The PDK used here is IHP SG13G2 with a modified .lib file: the timing, capacitance and power values were changed, while the .lef, .gds and wire RC files are unchanged. All results below are for the modified .lib, and differ from what the original PDK gives.

**config.mk**
```make
export PLATFORM = ihp-sg13g2
export DESIGN_NAME = writeback_regfile_flat
export DESIGN_NICKNAME = d
export VERILOG_FILES = /design/src/rtl/y86_pkg.sv /design/src/rtl/writeback_regfile_if.sv /design/src/rtl/regfile_2w.sv /design/src/rtl/writeback_regfile.sv /design/src/flat_wrapper.sv
export SDC_FILE = /design/constraint.sdc
export NUM_CORES = 2
export LEC_CHECK = 0
export BUFFER_PORTS_ARGS = -buffer_cell sg13g2_buf_2
export CAP_MARGIN = 20
export CORE_MARGIN = 20
export CORE_UTILIZATION = 60
export DETAILED_ROUTE_END_ITERATION = 6
export LIB_FILES = /design/modified/sg13g2_stdcell_typ_1p20V_25C.lib
export PLACE_DENSITY = 0.88
export RECOVER_POWER = 50
export SLEW_MARGIN = 20
export SYNTH_ARGS = -nofsm -noshare
export SYNTH_HDL_FRONTEND = slang
export SYNTH_HIERARCHICAL = 1
export SYNTH_SLANG_ARGS = --single-unit
```
**constraint.sdc**
```tcl
create_clock -name clk -period 3.7 [get_ports clk]
set_clock_uncertainty 0.15 [all_clocks]
set_input_delay 0.37 -clock clk [delete_from_list [all_inputs] [get_ports clk]]
set_output_delay 0.37 -clock clk [all_outputs]
set_load 0.03 [all_outputs]
```
**src/rtl/y86_pkg.sv**
```systemverilog
// Shared Y86-64 encodings used by the write-back stage and register file.
package y86_pkg;

  // Instruction codes
  localparam logic [3:0] I_HALT   = 4'h0;
  localparam logic [3:0] I_NOP    = 4'h1;
  localparam logic [3:0] I_RRMOVQ = 4'h2;
  localparam logic [3:0] I_IRMOVQ = 4'h3;
  localparam logic [3:0] I_RMMOVQ = 4'h4;
  localparam logic [3:0] I_MRMOVQ = 4'h5;
  localparam logic [3:0] I_OPQ    = 4'h6;
  localparam logic [3:0] I_JXX    = 4'h7;
  localparam logic [3:0] I_CALL   = 4'h8;
  localparam logic [3:0] I_RET    = 4'h9;
  localparam logic [3:0] I_PUSHQ  = 4'hA;
  localparam logic [3:0] I_POPQ   = 4'hB;

  // Processor status codes
  localparam logic [2:0] S_AOK = 3'd1;
  localparam logic [2:0] S_HLT = 3'd2;
  localparam logic [2:0] S_ADR = 3'd3;
  localparam logic [2:0] S_INS = 3'd4;

  // Register IDs
  localparam logic [3:0] RNONE = 4'hF;
  localparam logic [3:0] RRSP  = 4'h4;

  // Write-back run/halt state
  typedef enum logic {RUN, HALT} wb_state_t;

endpackage

```
**src/rtl/writeback_regfile_if.sv**
```systemverilog
// Memory-stage to write-back bundle: results plus the W register controls.
interface writeback_regfile_if #(
  parameter int WIDTH = 64
);
  logic             w_stall;
  logic             w_bubble;
  logic [2:0]       m_stat;
  logic [3:0]       m_icode;
  logic [3:0]       m_dstE;
  logic [3:0]       m_dstM;
  logic [WIDTH-1:0] m_valE;
  logic [WIDTH-1:0] m_valM;

  modport master (
    output w_stall, w_bubble, m_stat, m_icode, m_dstE, m_dstM, m_valE, m_valM
  );

  modport slave (
    input w_stall, w_bubble, m_stat, m_icode, m_dstE, m_dstM, m_valE, m_valM
  );
endinterface

```
**src/rtl/regfile_2w.sv**
```systemverilog
// 15-entry architectural register file with two write ports; port M wins a
// same-register collision so popq %rsp leaves the popped value in %rsp.
module regfile_2w
  import y86_pkg::*;
#(
  parameter int               WIDTH    = 64,
  parameter logic [WIDTH-1:0] RSP_INIT = '0
) (
  input  logic             clk,
  input  logic             reset,
  input  logic             we_e,
  input  logic [3:0]       dst_e,
  input  logic [WIDTH-1:0] val_e,
  input  logic             we_m,
  input  logic [3:0]       dst_m,
  input  logic [WIDTH-1:0] val_m,
  output logic [WIDTH-1:0] reg_mem0,
  output logic [WIDTH-1:0] reg_mem1,
  output logic [WIDTH-1:0] reg_mem2,
  output logic [WIDTH-1:0] reg_mem3,
  output logic [WIDTH-1:0] reg_mem4,
  output logic [WIDTH-1:0] reg_mem5,
  output logic [WIDTH-1:0] reg_mem6,
  output logic [WIDTH-1:0] reg_mem7,
  output logic [WIDTH-1:0] reg_mem8,
  output logic [WIDTH-1:0] reg_mem9,
  output logic [WIDTH-1:0] reg_mem10,
  output logic [WIDTH-1:0] reg_mem11,
  output logic [WIDTH-1:0] reg_mem12,
  output logic [WIDTH-1:0] reg_mem13,
  output logic [WIDTH-1:0] reg_mem14
);

  logic [WIDTH-1:0] regs [15];

  // Register storage: M port written last so it overrides E on a collision
  always_ff @(posedge clk) begin
    if (reset) begin
      for (int i = 0; i < 15; i++) begin
        regs[i] <= (i == int'(RRSP)) ? RSP_INIT : '0;
      end
    end else begin
      if (we_e && dst_e != RNONE) regs[dst_e] <= val_e;
      if (we_m && dst_m != RNONE) regs[dst_m] <= val_m;
    end
  end

  assign reg_mem0  = regs[0];
  assign reg_mem1  = regs[1];
  assign reg_mem2  = regs[2];
  assign reg_mem3  = regs[3];
  assign reg_mem4  = regs[4];
  assign reg_mem5  = regs[5];
  assign reg_mem6  = regs[6];
  assign reg_mem7  = regs[7];
  assign reg_mem8  = regs[8];
  assign reg_mem9  = regs[9];
  assign reg_mem10 = regs[10];
  assign reg_mem11 = regs[11];
  assign reg_mem12 = regs[12];
  assign reg_mem13 = regs[13];
  assign reg_mem14 = regs[14];

endmodule

```
**src/rtl/writeback_regfile.sv**
```systemverilog
// Y86-64 write-back stage: W pipeline register, halt FSM, retire counter and
// the architectural register file it commits into.
module writeback_regfile
  import y86_pkg::*;
#(
  parameter int               WIDTH    = 64,
  parameter logic [WIDTH-1:0] RSP_INIT = 64'h0
) (
  input  logic                     clk,
  input  logic                     reset,
  writeback_regfile_if.slave       m_bus,
  output logic [3:0]               W_icode,
  output logic [3:0]               W_dstE,
  output logic [3:0]               W_dstM,
  output logic [WIDTH-1:0]         W_valE,
  output logic [WIDTH-1:0]         W_valM,
  output logic [WIDTH-1:0]         reg_mem0,
  output logic [WIDTH-1:0]         reg_mem1,
  output logic [WIDTH-1:0]         reg_mem2,
  output logic [WIDTH-1:0]         reg_mem3,
  output logic [WIDTH-1:0]         reg_mem4,
  output logic [WIDTH-1:0]         reg_mem5,
  output logic [WIDTH-1:0]         reg_mem6,
  output logic [WIDTH-1:0]         reg_mem7,
  output logic [WIDTH-1:0]         reg_mem8,
  output logic [WIDTH-1:0]         reg_mem9,
  output logic [WIDTH-1:0]         reg_mem10,
  output logic [WIDTH-1:0]         reg_mem11,
  output logic [WIDTH-1:0]         reg_mem12,
  output logic [WIDTH-1:0]         reg_mem13,
  output logic [WIDTH-1:0]         reg_mem14,
  output logic [2:0]               stat,
  output logic                     halted,
  output logic [31:0]              retired
);

  logic [2:0]       w_stat_p0;
  logic [3:0]       w_icode_p0;
  logic [3:0]       w_dste_p0;
  logic [3:0]       w_dstm_p0;
  logic [WIDTH-1:0] w_vale_p0;
  logic [WIDTH-1:0] w_valm_p0;
  wb_state_t        state;
  logic             commit;

  // ---- Stage boundary: memory -> W register ----
  // W register load: reset/bubble insert a nop, halt or stall freezes it
  always_ff @(posedge clk) begin
    if (reset || (!halted && !m_bus.w_stall && m_bus.w_bubble)) begin
      w_stat_p0  <= S_AOK;
      w_icode_p0 <= I_NOP;
      w_dste_p0  <= RNONE;
      w_dstm_p0  <= RNONE;
      w_vale_p0  <= '0;
      w_valm_p0  <= '0;
    end else if (!halted && !m_bus.w_stall) begin
      w_stat_p0  <= m_bus.m_stat;
      w_icode_p0 <= m_bus.m_icode;
      w_dste_p0  <= m_bus.m_dstE;
      w_dstm_p0  <= m_bus.m_dstM;
      w_vale_p0  <= m_bus.m_valE;
      w_valm_p0  <= m_bus.m_valM;
    end
  end

  assign W_icode = w_icode_p0;
  assign W_dstE  = w_dste_p0;
  assign W_dstM  = w_dstm_p0;
  assign W_valE  = w_vale_p0;
  assign W_valM  = w_valm_p0;

  // ---- Stage boundary: W register -> architectural state ----
  // A stalled W is held for another cycle, so it must not commit twice
  assign commit = (state == RUN) && (w_stat_p0 == S_AOK) && !m_bus.w_stall;

  // Halt FSM and retire counter; a faulting instruction is neither committed nor counted
  always_ff @(posedge clk) begin
    if (reset) begin
      state   <= RUN;
      stat    <= S_AOK;
      halted  <= 1'b0;
      retired <= '0;
    end else begin
      case (state)
        RUN: begin
          if (w_stat_p0 != S_AOK) begin
            state  <= HALT;
            stat   <= w_stat_p0;
            halted <= 1'b1;
          end else if (commit && w_icode_p0 != I_NOP) begin
            retired <= retired + 32'd1;
          end
        end
        HALT: begin
          state <= HALT;
        end
        default: begin
          state <= HALT;
        end
      endcase
    end
  end

  regfile_2w #(
    .WIDTH    (WIDTH),
    .RSP_INIT (RSP_INIT)
  ) u_regfile (
    .clk       (clk),
    .reset     (reset),
    .we_e      (commit),
    .dst_e     (w_dste_p0),
    .val_e     (w_vale_p0),
    .we_m      (commit),
    .dst_m     (w_dstm_p0),
    .val_m     (w_valm_p0),
    .reg_mem0  (reg_mem0),
    .reg_mem1  (reg_mem1),
    .reg_mem2  (reg_mem2),
    .reg_mem3  (reg_mem3),
    .reg_mem4  (reg_mem4),
    .reg_mem5  (reg_mem5),
    .reg_mem6  (reg_mem6),
    .reg_mem7  (reg_mem7),
    .reg_mem8  (reg_mem8),
    .reg_mem9  (reg_mem9),
    .reg_mem10 (reg_mem10),
    .reg_mem11 (reg_mem11),
    .reg_mem12 (reg_mem12),
    .reg_mem13 (reg_mem13),
    .reg_mem14 (reg_mem14)
  );

endmodule
```
**src/flat_wrapper.sv**
```systemverilog
// flat-port wrapper written by rule: the top's interface ports become plain ports
module writeback_regfile_flat import y86_pkg::*;
#(
  parameter int               WIDTH    = 64,
  parameter logic [WIDTH-1:0] RSP_INIT = 64'h0
)
  (clk, reset, W_icode, W_dstE, W_dstM, W_valE, W_valM, reg_mem0, reg_mem1, reg_mem2, reg_mem3, reg_mem4, reg_mem5, reg_mem6, reg_mem7, reg_mem8, reg_mem9, reg_mem10, reg_mem11, reg_mem12, reg_mem13, reg_mem14, stat, halted, retired, m_bus_w_stall, m_bus_w_bubble, m_bus_m_stat, m_bus_m_icode, m_bus_m_dstE, m_bus_m_dstM, m_bus_m_valE, m_bus_m_valM);
  writeback_regfile_if #(.WIDTH(WIDTH)) m_bus_i ();
  input  logic clk;
  input  logic reset;
  output logic [3:0] W_icode;
  output logic [3:0] W_dstE;
  output logic [3:0] W_dstM;
  output logic [WIDTH-1:0] W_valE;
  output logic [WIDTH-1:0] W_valM;
  output logic [WIDTH-1:0] reg_mem0;
  output logic [WIDTH-1:0] reg_mem1;
  output logic [WIDTH-1:0] reg_mem2;
  output logic [WIDTH-1:0] reg_mem3;
  output logic [WIDTH-1:0] reg_mem4;
  output logic [WIDTH-1:0] reg_mem5;
  output logic [WIDTH-1:0] reg_mem6;
  output logic [WIDTH-1:0] reg_mem7;
  output logic [WIDTH-1:0] reg_mem8;
  output logic [WIDTH-1:0] reg_mem9;
  output logic [WIDTH-1:0] reg_mem10;
  output logic [WIDTH-1:0] reg_mem11;
  output logic [WIDTH-1:0] reg_mem12;
  output logic [WIDTH-1:0] reg_mem13;
  output logic [WIDTH-1:0] reg_mem14;
  output logic [2:0] stat;
  output logic halted;
  output logic [31:0] retired;
  input wire logic [$bits(m_bus_i.w_stall)-1:0] m_bus_w_stall;
  input wire logic [$bits(m_bus_i.w_bubble)-1:0] m_bus_w_bubble;
  input wire logic [$bits(m_bus_i.m_stat)-1:0] m_bus_m_stat;
  input wire logic [$bits(m_bus_i.m_icode)-1:0] m_bus_m_icode;
  input wire logic [$bits(m_bus_i.m_dstE)-1:0] m_bus_m_dstE;
  input wire logic [$bits(m_bus_i.m_dstM)-1:0] m_bus_m_dstM;
  input wire logic [$bits(m_bus_i.m_valE)-1:0] m_bus_m_valE;
  input wire logic [$bits(m_bus_i.m_valM)-1:0] m_bus_m_valM;
  assign m_bus_i.w_stall = m_bus_w_stall;
  assign m_bus_i.w_bubble = m_bus_w_bubble;
  assign m_bus_i.m_stat = m_bus_m_stat;
  assign m_bus_i.m_icode = m_bus_m_icode;
  assign m_bus_i.m_dstE = m_bus_m_dstE;
  assign m_bus_i.m_dstM = m_bus_m_dstM;
  assign m_bus_i.m_valE = m_bus_m_valE;
  assign m_bus_i.m_valM = m_bus_m_valM;
  writeback_regfile #(.WIDTH(WIDTH), .RSP_INIT(RSP_INIT)) u_core (.clk(clk), .reset(reset), .m_bus(m_bus_i), .W_icode(W_icode), .W_dstE(W_dstE), .W_dstM(W_dstM), .W_valE(W_valE), .W_valM(W_valM), .reg_mem0(reg_mem0), .reg_mem1(reg_mem1), .reg_mem2(reg_mem2), .reg_mem3(reg_mem3), .reg_mem4(reg_mem4), .reg_mem5(reg_mem5), .reg_mem6(reg_mem6), .reg_mem7(reg_mem7), .reg_mem8(reg_mem8), .reg_mem9(reg_mem9), .reg_mem10(reg_mem10), .reg_mem11(reg_mem11), .reg_mem12(reg_mem12), .reg_mem13(reg_mem13), .reg_mem14(reg_mem14), .stat(stat), .halted(halted), .retired(retired));
endmodule
```
**ihp-sg13g2_excerpts/config.mk**
```make
# From ihp-sg13g2/config.mk (excerpt)
# A value set with ?= is a default, which the design's own settings replace.
export DONT_USE_CELLS += \
sg13g2_lgcp_1 \
sg13g2_sighold \
sg13g2_slgcp_1 \
sg13g2_dfrbp_2
export IO_PLACER_V ?= Metal2
export IO_PLACER_H ?= Metal3
export MIN_ROUTING_LAYER    ?= Metal2
export MAX_ROUTING_LAYER    ?= Metal5
```
**ihp-sg13g2_excerpts/tech.lef**
```lef
# From ihp-sg13g2/lef/sg13g2_tech.lef (excerpt)
LAYER Metal2
  TYPE ROUTING ;
  DIRECTION VERTICAL ;
  PITCH 0.48 ;
  WIDTH 0.20 ;
END Metal2
LAYER Metal3
  TYPE ROUTING ;
  DIRECTION HORIZONTAL ;
  PITCH 0.42 ;
  WIDTH 0.20 ;
END Metal3
LAYER Metal4
  TYPE ROUTING ;
  DIRECTION VERTICAL ;
  PITCH 0.48 ;
  WIDTH 0.20 ;
END Metal4
LAYER Metal5
  TYPE ROUTING ;
  DIRECTION HORIZONTAL ;
  PITCH 0.42 ;
  WIDTH 0.20 ;
END Metal5
# From ihp-sg13g2/lef/sg13g2_stdcell.lef (excerpt)
SITE CoreSite
  CLASS CORE ;
  SIZE 0.48 BY 3.78 ;
END CoreSite
```
**ihp-sg13g2_excerpts/setRC.tcl**
```tcl
# From ihp-sg13g2/setRC.tcl (excerpt)
# kohm/um and pF/um, for estimates until the routed wires are extracted.
set_layer_rc -layer Metal2 -resistance 2.53519E-03 -capacitance 1.69121E-04
set_layer_rc -layer Metal3 -resistance 1.54329E-03 -capacitance 1.82832E-04
set_layer_rc -layer Metal4 -resistance 6.31424E-04 -capacitance 1.66454E-04
set_layer_rc -layer Metal5 -resistance 6.84051E-04 -capacitance 8.57431E-05
set_wire_rc -signal -resistance 2.07259E-03 -capacitance 1.73072E-04
set_wire_rc -clock -resistance 2.48603E-03 -capacitance 1.44812E-04
```
**ihp-sg13g2_excerpts/modified/cells.lib**
```liberty
/* Modified .lib (not the original IHP SG13G2 values) */
/* An excerpt, not the whole library; the values are the modified ones that the flow read. Cells:
   for some kinds of gate, the type with the most instances after synthesis. It also covers part of
   the worst setup path after layout. Delay tables are given for some arcs of that path, cut to the
   rows and columns near its slews and loads. Where several tables fit an arc's edges, the slowest
   sets its delay; tables that set no delay on this path are left out. Further tables are examples,
   with their first few index points only. Other cells, attributes and tables are omitted. */
/* /design/modified/sg13g2_stdcell_typ_1p20V_25C.lib (modified) */
library (sg13g2_stdcell_typ_1p20V_25C) {
  delay_model : table_lookup;
  capacitive_load_unit (1,pf);
  leakage_power_unit : "1pW";
  time_unit : "1ns";
  voltage_unit : "1V";
  input_threshold_pct_fall : 50;
  input_threshold_pct_rise : 50;
  nom_voltage : 1.2;
  output_threshold_pct_fall : 50;
  output_threshold_pct_rise : 50;
  slew_lower_threshold_pct_fall : 20;
  slew_lower_threshold_pct_rise : 20;
  slew_upper_threshold_pct_fall : 80;
  slew_upper_threshold_pct_rise : 80;
  power_lut_template (POWER_7x7ds1) {
    variable_1 : input_transition_time;
    variable_2 : total_output_net_capacitance;
  }
  lu_table_template (TIMING_DELAY_7x7ds1) {
    variable_1 : input_net_transition;
    variable_2 : total_output_net_capacitance;
  }
  power_lut_template (passive_POWER_7x1ds1) {
    variable_1 : input_transition_time;
  }
  cell (sg13g2_a21oi_1) {
    area : 9.072;
    cell_leakage_power : 146.531;
    pin (Y) {
      direction : "output";
      function : "!((A1*A2)+B1)";
      timing () {
        related_pin : "B1";
        timing_sense : negative_unate;
        timing_type : combinational;
        when : "(A1 * !A2)";
        cell_fall (TIMING_DELAY_7x7ds1) {
          index_1 ("0.0966, 0.174, 0.3294");
          index_2 ("0.001, 0.0234, 0.039");
          values ( \
            "0.0475724, 0.130165, 0.170945", \
            "0.0600938, 0.167421, 0.21523", \
            "0.0762087, 0.223296, 0.284532" \
          );
        }
      }
      internal_power () {
        related_pin : "B1";
        rise_power (POWER_7x7ds1) {
          index_1 ("0.0186, 0.0966");
          index_2 ("0.001, 0.0234");
          values ( \
            "0.00132287, 0.00158681", \
            "0.0012878, 0.00144001" \
          );
        }
      }
    }
    pin (A1) {
      direction : "input";
      capacitance : 0.00343587;
    }
    pin (A2) {
      direction : "input";
      capacitance : 0.00347642;
    }
    pin (B1) {
      direction : "input";
      capacitance : 0.00328125;
    }
  }
  cell (sg13g2_and2_1) {
    area : 9.072;
    cell_leakage_power : 214.672;
    pin (X) {
      direction : "output";
      function : "(A*B)";
      timing () {
        related_pin : "A";
        timing_sense : positive_unate;
        timing_type : combinational;
        cell_rise (TIMING_DELAY_7x7ds1) {
          index_1 ("0.0186, 0.0966, 0.174");
          index_2 ("0.001, 0.0234, 0.039");
          values ( \
            "0.116684, 0.237744, 0.314662", \
            "0.173337, 0.296111, 0.372895", \
            "0.210515, 0.334743, 0.411924" \
          );
        }
      }
    }
    pin (A) {
      direction : "input";
      capacitance : 0.00256799;
    }
    pin (B) {
      direction : "input";
      capacitance : 0.00256148;
    }
  }
  cell (sg13g2_buf_1) {
    area : 7.2576;
    pin (X) {
      direction : "output";
      function : "A";
      timing () {
        related_pin : "A";
        timing_sense : positive_unate;
        timing_type : combinational;
        cell_fall (TIMING_DELAY_7x7ds1) {
          index_1 ("0.0966, 0.174");
          index_2 ("0.0234, 0.039, 0.0648, 0.108");
          values ( \
            "0.147821, 0.184168, 0.243906, 0.343736", \
            "0.170003, 0.206463, 0.26636, 0.366149" \
          );
        }
      }
    }
    pin (A) {
      direction : "input";
      capacitance : 0.00237656;
    }
  }
  cell (sg13g2_buf_2) {
    area : 9.072;
    cell_leakage_power : 252.348;
    pin (X) {
      direction : "output";
      function : "A";
    }
    pin (A) {
      direction : "input";
      capacitance : 0.00275022;
    }
  }
  cell (sg13g2_dfrbpq_1) {
    area : 48.9888;
    cell_leakage_power : 546.252;
    pin (Q) {
      direction : "output";
      function : "IQ";
      timing () {
        related_pin : "CLK";
        timing_sense : non_unate;
        timing_type : rising_edge;
        cell_rise (TIMING_DELAY_7x7ds1) {
          index_1 ("0.0186, 0.0966, 0.174");
          index_2 ("0.0234, 0.039, 0.0648");
          values ( \
            "0.427603, 0.511203, 0.649912", \
            "0.501225, 0.585049, 0.723067", \
            "0.550532, 0.634335, 0.772332" \
          );
        }
      }
    }
    pin (CLK) {
      direction : "input";
      capacitance : 0.0026312;
      internal_power () {
        rise_power (passive_POWER_7x1ds1) {
          index_1 ("0.0186, 0.0966");
          values ( \
            "0.00718042, 0.00692933" \
          );
        }
      }
    }
    pin (D) {
      direction : "input";
      capacitance : 0.00134864;
    }
    pin (RESET_B) {
      direction : "input";
      capacitance : 0.00483233;
    }
    ff (IQ,IQN) {
      clear : "RESET_B'";
      clocked_on : "CLK";
      next_state : "D";
    }
  }
  cell (sg13g2_inv_1) {
    area : 5.4432;
    cell_leakage_power : 54.8128;
    pin (Y) {
      direction : "output";
      function : "!(A)";
      timing () {
        related_pin : "A";
        timing_sense : negative_unate;
        timing_type : combinational;
        cell_rise (TIMING_DELAY_7x7ds1) {
          index_1 ("0.0966, 0.174");
          index_2 ("0.039, 0.0648");
          values ( \
            "0.182683, 0.258588", \
            "0.223911, 0.30311" \
          );
        }
      }
    }
    pin (A) {
      direction : "input";
      capacitance : 0.00298215;
    }
  }
  cell (sg13g2_mux2_1) {
    area : 18.144;
    cell_leakage_power : 246.339;
    pin (X) {
      direction : "output";
      function : "(!S*A0)+(S*A1)";
      timing () {
        related_pin : "A0";
        timing_sense : positive_unate;
        timing_type : combinational;
        cell_rise (TIMING_DELAY_7x7ds1) {
          index_1 ("0.0186, 0.0966");
          index_2 ("0.001, 0.0234");
          values ( \
            "0.114311, 0.216491", \
            "0.165695, 0.268357" \
          );
        }
      }
    }
    pin (A0) {
      direction : "input";
      capacitance : 0.00386496;
    }
    pin (A1) {
      direction : "input";
      capacitance : 0.00400961;
    }
    pin (S) {
      direction : "input";
      capacitance : 0.00701993;
    }
  }
  cell (sg13g2_nand3b_1) {
    area : 12.7008;
    cell_leakage_power : 102.238;
    pin (Y) {
      direction : "output";
      function : "!(!A_N*B*C)";
      internal_power () {
        related_pin : "C";
        rise_power (POWER_7x7ds1) {
          index_1 ("0.0186, 0.0966, 0.174");
          index_2 ("0.001, 0.0234, 0.039");
          values ( \
            "0.00185242, 0.00186532, 0.00183833", \
            "0.00169757, 0.00178666, 0.00177371", \
            "0.00174739, 0.00174197, 0.00176579" \
          );
        }
      }
    }
    pin (A_N) {
      direction : "input";
      capacitance : 0.00206698;
    }
    pin (B) {
      direction : "input";
      capacitance : 0.00276497;
    }
    pin (C) {
      direction : "input";
      capacitance : 0.00278055;
    }
  }
  cell (sg13g2_nand4_1) {
    area : 10.8864;
    pin (Y) {
      direction : "output";
      function : "!(A*B*C*D)";
      timing () {
        related_pin : "C";
        timing_sense : negative_unate;
        timing_type : combinational;
        cell_fall (TIMING_DELAY_7x7ds1) {
          index_1 ("0.174, 0.3294, 0.6408");
          index_2 ("0.001, 0.0234, 0.039");
          values ( \
            "0.170641, 0.435306, 0.607135", \
            "0.207439, 0.500387, 0.677703", \
            "0.256933, 0.611336, 0.804268" \
          );
        }
      }
    }
    pin (A) {
      direction : "input";
      capacitance : 0.00267006;
    }
    pin (B) {
      direction : "input";
      capacitance : 0.00279962;
    }
    pin (C) {
      direction : "input";
      capacitance : 0.00281704;
    }
    pin (D) {
      direction : "input";
      capacitance : 0.00278939;
    }
  }
  cell (sg13g2_nor2_1) {
    area : 7.2576;
    cell_leakage_power : 113.605;
    pin (Y) {
      direction : "output";
      function : "!(A+B)";
      timing () {
        related_pin : "B";
        timing_sense : negative_unate;
        timing_type : combinational;
        cell_rise (TIMING_DELAY_7x7ds1) {
          index_1 ("0.0966, 0.174, 0.3294, 0.6408");
          index_2 ("0.001, 0.0234");
          values ( \
            "0.0898102, 0.31291", \
            "0.108838, 0.364131", \
            "0.134806, 0.454094", \
            "0.169767, 0.589295" \
          );
        }
      }
    }
    pin (A) {
      direction : "input";
      capacitance : 0.00413532;
    }
    pin (B) {
      direction : "input";
      capacitance : 0.00396992;
    }
  }
  cell (sg13g2_o21ai_1) {
    area : 9.072;
    cell_leakage_power : 97.5128;
    pin (Y) {
      direction : "output";
      function : "!((A1+A2)*B1)";
      timing () {
        related_pin : "A1";
        timing_sense : negative_unate;
        timing_type : combinational;
        cell_rise (TIMING_DELAY_7x7ds1) {
          index_1 ("0.0186, 0.0966");
          index_2 ("0.001, 0.0234, 0.039");
          values ( \
            "0.0701836, 0.234808, 0.347533", \
            "0.100116, 0.268834, 0.381856" \
          );
        }
      }
    }
    pin (A1) {
      direction : "input";
      capacitance : 0.00394471;
    }
    pin (A2) {
      direction : "input";
      capacitance : 0.0039085;
    }
    pin (B1) {
      direction : "input";
      capacitance : 0.00375527;
    }
  }
  cell (sg13g2_or3_1) {
    area : 12.7008;
    cell_leakage_power : 95.0999;
    pin (X) {
      direction : "output";
      function : "(A+B+C)";
    }
    pin (A) {
      direction : "input";
      capacitance : 0.0031909;
    }
    pin (B) {
      direction : "input";
      capacitance : 0.00310898;
    }
    pin (C) {
      direction : "input";
      capacitance : 0.00295579;
    }
  }
  cell (sg13g2_or4_1) {
    area : 14.5152;
    pin (X) {
      direction : "output";
      function : "(A+B+C+D)";
      timing () {
        related_pin : "D";
        timing_sense : positive_unate;
        timing_type : combinational;
        cell_fall (TIMING_DELAY_7x7ds1) {
          index_1 ("0.0186, 0.0966, 0.174, 0.3294");
          index_2 ("0.0234, 0.039, 0.0648");
          values ( \
            "0.236537, 0.280108, 0.344309", \
            "0.263798, 0.306975, 0.371716", \
            "0.289144, 0.332638, 0.397514", \
            "0.330527, 0.374319, 0.439823" \
          );
        }
      }
    }
    pin (A) {
      direction : "input";
      capacitance : 0.00318306;
    }
    pin (B) {
      direction : "input";
      capacitance : 0.00307149;
    }
    pin (C) {
      direction : "input";
      capacitance : 0.0030312;
    }
    pin (D) {
      direction : "input";
      capacitance : 0.00293022;
    }
  }
  cell (sg13g2_tiehi) {
    area : 7.2576;
    cell_leakage_power : 50.5175;
    pin (L_HI) {
      direction : "output";
      function : "1";
    }
  }
  cell (sg13g2_xnor2_1) {
    area : 14.5152;
    cell_leakage_power : 144.128;
    pin (Y) {
      direction : "output";
      function : "!(A^B)";
      timing () {
        related_pin : "A";
        timing_sense : non_unate;
        timing_type : combinational;
        cell_rise (TIMING_DELAY_7x7ds1) {
          index_1 ("0.0186, 0.0966, 0.174");
          index_2 ("0.001, 0.0234, 0.039");
          values ( \
            "0.0881217, 0.301992, 0.447682", \
            "0.132739, 0.354104, 0.500384", \
            "0.160456, 0.399115, 0.546658" \
          );
        }
      }
    }
    pin (A) {
      direction : "input";
      capacitance : 0.00798294;
    }
    pin (B) {
      direction : "input";
      capacitance : 0.0072254;
    }
  }
}
```
Results with the modified .lib:
Use of the excerpt's cells after synthesis.
Cells by type: dfrbpq_1 (count 1140, area 55847.2 µm²); a21oi_1 (count 1085, area 9843.1 µm²); nor2_1 (count 466, area 3382.0 µm²); nand3b_1 (count 326, area 4140.5 µm²); buf_2 (count 305, area 2767.0 µm²); buf_1 (count 261, area 1894.2 µm²); and2_1 (count 259, area 2349.6 µm²); inv_1 (count 76, area 413.7 µm²); o21ai_1 (count 19, area 172.4 µm²); nand4_1 (count 16, area 174.2 µm²); or3_1 (count 11, area 139.7 µm²); xnor2_1 (count 7, area 101.6 µm²); mux2_1 (count 3, area 54.4 µm²); tiehi (count 2, area 14.5 µm²); or4_1 (count 1, area 14.5 µm²); other types (24) (count 2234, area 26452.1 µm²); total (count 6211, area 107760.8 µm²).

Slew, load and delay along the final worst setup path. Loads are pin plus wire capacitance. Wire resistance can move a delay away from a plain table lookup.

Path kind: reg-to-reg. Clock arrival at the launching flip-flop: 0.4435 ns.

Arc by arc: dfrbpq_1 (timing arc CLK to Q, transitions rise to rise, wire delay to the input 0.0000 ns, input transition 0.0263 ns, fanout 5, output load 0.0264 pF, cell delay 0.4506 ns); nand2b_1 (timing arc B to Y, transitions rise to fall, wire delay to the input 0.0004 ns, input transition 0.2178 ns, fanout 3, output load 0.0146 pF, cell delay 0.2242 ns); or4_1 (timing arc D to X, transitions fall to fall, wire delay to the input 0.0002 ns, input transition 0.1652 ns, fanout 5, output load 0.0280 pF, cell delay 0.2991 ns); inv_1 (timing arc A to Y, transitions fall to rise, wire delay to the input 0.0001 ns, input transition 0.1228 ns, fanout 4, output load 0.0448 pF, cell delay 0.2129 ns); buf_1 (timing arc A to X, transitions rise to rise, wire delay to the input 0.0019 ns, input transition 0.2033 ns, fanout 7, output load 0.0326 pF, cell delay 0.2103 ns); nor2b_2 (timing arc B_N to Y, transitions rise to rise, wire delay to the input 0.0003 ns, input transition 0.1445 ns, fanout 7, output load 0.0286 pF, cell delay 0.3296 ns); nand4_1 (timing arc C to Y, transitions rise to fall, wire delay to the input 0.0006 ns, input transition 0.2220 ns, fanout 2, output load 0.0151 pF, cell delay 0.3544 ns); buf_2 (timing arc A to X, transitions fall to fall, wire delay to the input 0.0003 ns, input transition 0.3427 ns, fanout 8, output load 0.0991 pF, cell delay 0.2946 ns); buf_2 (timing arc A to X, transitions fall to fall, wire delay to the input 0.0037 ns, input transition 0.1678 ns, fanout 8, output load 0.0847 pF, cell delay 0.2322 ns); buf_1 (timing arc A to X, transitions fall to fall, wire delay to the input 0.0069 ns, input transition 0.1450 ns, fanout 8, output load 0.0598 pF, cell delay 0.2449 ns); nor2_1 (timing arc B to Y, transitions fall to rise, wire delay to the input 0.0024 ns, input transition 0.1973 ns, fanout 1, output load 0.0104 pF, cell delay 0.2241 ns); a21oi_1 (timing arc B1 to Y, transitions rise to fall, wire delay to the input 0.0002 ns, input transition 0.1949 ns, fanout 1, output load 0.0073 pF, cell delay 0.0938 ns).

Arrival time: 3.6312 ns. Required time: 3.7146 ns. Slack: 0.0833 ns.

Results with the modified .lib:
==> metrics.txt <==
Peak VDD IR 5.60 mV; synthesized flop and latch total 1140; worst path arrival time 3.63 ns; max cap viols 0; cell count after synthesis 6211; Placer Congestion 0.678; DP HPWL 295000 um; status finished with violations; Layout area overhead 23.9%; GR Overflow Total 0; unrepaired setup endpoints after global routing no; std cell rows 111; pin count of the biggest net entering global routing 17; Pleak 3870 nW; Slew Limit Fails 0; clock-pin slew on the worst setup and hold paths 0.03 ns; Die X 464 um; Hold Crit Class primary input to register; Rel. slew slack 70.6%; synth top area cells dfrbpq_1 52%, a21oi_1 9.1%, a22oi_1 7.7%; Final nets 9203; Die Ht 464 um; sw frac 23.2%; initial antenna violation count 1; Port Buffer Count 1282; first-pass GRT wire length 553000 um; Metal2 WL 163000 um; sw power 5.96 mW; CP Max Fanout 8; cts bufs inserted 192; final hold violation count 0; max-fanout violation count 2; delay-heaviest family, CP simple AND/OR/NAND/NOR gates; share of layout cells above drive strength 1 6.34%; Reg power frac 44.1%; H-tree levels 5; DR vias/cell 7.33; Max Freq 276 MHz; Metal4 WL 67100 um; drc violations 0; Clock Latency Late Sink 0.46 ns; post-synth top area cell dfrbpq_1; Metal3 wire length 169000 um; Seq/Total Area, Yosys 51.8%; P per Cell Area 192 nW/um2; TritonRoute pass-1 iters 5; Tapcells 0; CP bufs+invs 5; All-Layer GR Usage 23.0%; Setup crit start kind register; wire per inst 44.4 um; final setup vio count 0; TritonCTS Sinks 1140; via count 66500; fillers 7326; Period minus WS final 3.62 ns; setup_tns 0 ns; synth unique cells 39; Die ar. 215000 um2; Avg Synthesized Cell Area 17.4 um2; TritonCTS clock tree built; CTS root buf buf_16; Logic pwr share 7.8%; failing checks fanout limit; critical path's slowest cell dfrbpq_1; Ys Warns 5; crit end category register; core area 178000 um2; crit-path cells nand2b_1, or4_1, inv_1, buf_1, nor2b_2, nand4_1, buf_2, buf_2, buf_1, nor2_1, a21oi_1; clock network power share 48.1%; Final ANT Viol Nets 0; Final period util 97.7%; hold slack 0.104 ns; Initial Utilization 60.7%; WP data required 3.71 ns; Synth top area share 51.8%; Crit Path Category register to register; actual slew at the worst max-slew pin 0.737 ns; mapped cell area 108000 um2; CP max stage delay 0.45 ns; 1st-iter DRT viols 8397; vias in the first global route 59500; total I/O pin count 1283; CTS Buffer Depth 4; Int Power 19.7 mW; Routed WL 403000 um
[layout make-up]
class / instances / area, um2 / area share [%]
Sequential cell: 1140 / 55800 / 41.8
Multi-Input combinational cell: 4032 / 39400 / 29.5
Timing Repair Buffer: 2473 / 20200 / 15.1
Clock buffer: 207 / 9390 / 7.03
Tie cell: 1140 / 8270 / 6.20
Inverter: 77 / 421 / 0.315
Antenna cell: 5 / 27.2 / 0.0204
Clock inverter: 1 / 10.9 / 0.00815
[state kept, by name, indices dropped and copies added (netlist names)]
name and flops:
u_core/retired 32, u_core/W_valM 64, u_core/state 1, u_core/W_icode 4
u_core/u_regfile/regs 960, u_core/stat 3, u_core/W_valE 64, u_core/W_dstM 4
u_core/halted 1, u_core/w_stat_p0 3, u_core/W_dstE 4
[per-stage QoR]
stage               setup slack, ns  instance area [um2]  power [mW]  util, %  std cells
CTS                          0.0966               135000        25.3     76.2       9063
global placement              0.279               124000        13.1     69.7       8720
finish                       0.0833               134000        25.7     75.2       9075
floorplan                      1.03               116000        12.5        -       7349
detailed placement            0.178               124000        13.2     69.7       8720
global route                0.00337               133000        26.1     75.1       9070
[cell usage after synthesis, drive strengths merged]
library cell  count
nor2            476
inv              77
tiehi             2
or2               1
nand2b           11
a22oi           769
o21ai            19
nor3             11
and4              5
nand4            16
nor2b           460
xor2              5
a21o              2
nor4              8
nand3            33
and2            259
buf             960
or3              13
nand3b          326
dfrbpq         1140
a21oi          1116
mux2              3
nand2           297
or4               1
xnor2             7
and3              2
a221oi          192
[routing by layer]
layer / up-vias / part of all wire, % / global-route usage (%)
Metal4: 353 / 17 / 6.42
Metal2: 31600 / 40 / 52.9
Metal5: - / 1.0 / 0.344
Metal3: 7221 / 42 / 34.7
Metal1: 27300 / - / -
[layout by cell type, fill, tap and decap left out, drive strengths merged]
master / count
dfrbpq: 1140
and4: 5
buf: 2545
a21o: 2
a21oi: 1116
nand2b: 11
nand4: 16
nor4: 8
or2: 1
antennanp: 5
and2: 259
nor3: 11
nand2: 297
xor2: 5
mux2: 3
nor2: 476
nand3: 33
a221oi: 192
inv: 78
tiehi: 1140
or4: 1
or3: 13
nand3b: 326
nor2b: 460
xnor2: 7
a22oi: 769
dlygate4sd3: 135
o21ai: 19
and3: 2
[worst paths after layout]
kind | from | to | slack (ns) | cells after the start
max reg2reg | u_core/w_stat_p0[0] | u_core/u_regfile/regs[7][25] | 0.08 | 11
min reg2reg | u_core/u_regfile/regs[4][49] | u_core/u_regfile/regs[4][49] | 0.40 | 2
max | u_core/w_stat_p0[0] | u_core/u_regfile/regs[7][25] | 0.08 | 11
min | m_bus_m_dstE[1] | u_core/W_dstE[1] | 0.10 | 3
[worst reg2reg max path, delay by kind of cell, from the launching register on]
family / cells / stage delay, ns
AND/OR/NAND/NOR: 5 / 1.43
buffers and inverters: 5 / 1.20
flip-flops: 1 / 0.45
AO/OA/AOI/OAI: 1 / 0.09
[kinds of logic (layout without fill, tap and decap cells)]
family          Yosys count  count (layout)  share of synthesized area [%]
compound gates         2098            2098                           20.1
flops                  1140            1140                           51.8
mux                       3               3                         0.0505
simple gates           1919            1919                           16.2
other cells               2            1145                         0.0135
buf+inv                1037            2758                           11.6
xor+xnor                 12              12                          0.162
[repair_timing]
action / 4_1_cts / 5_1_grt
setup buffers: 0 / 7
hold endpoints to repair: 135 / 0
resized for setup: 0 / 3
hold buffers: 135 / 0
endpoints found under the setup margin: 0 / 60
[power groups by stage]
| stage | logic (mW) | clock network [mW] | registers [mW] |
|---|---|---|---|
| final | 2.01 | 12.4 | 11.3 |
| after global routing | 2.11 | 12.6 | 11.3 |
| after CTS | 1.92 | 12.1 | 11.3 |
| after detailed placement | 1.81 | 0 | 11.4 |
| after global placement | 1.76 | 0 | 11.4 |
| after floorplan | 0.992 | 0 | 11.5 |
Note: power is estimated with default switching activity, not from simulation.
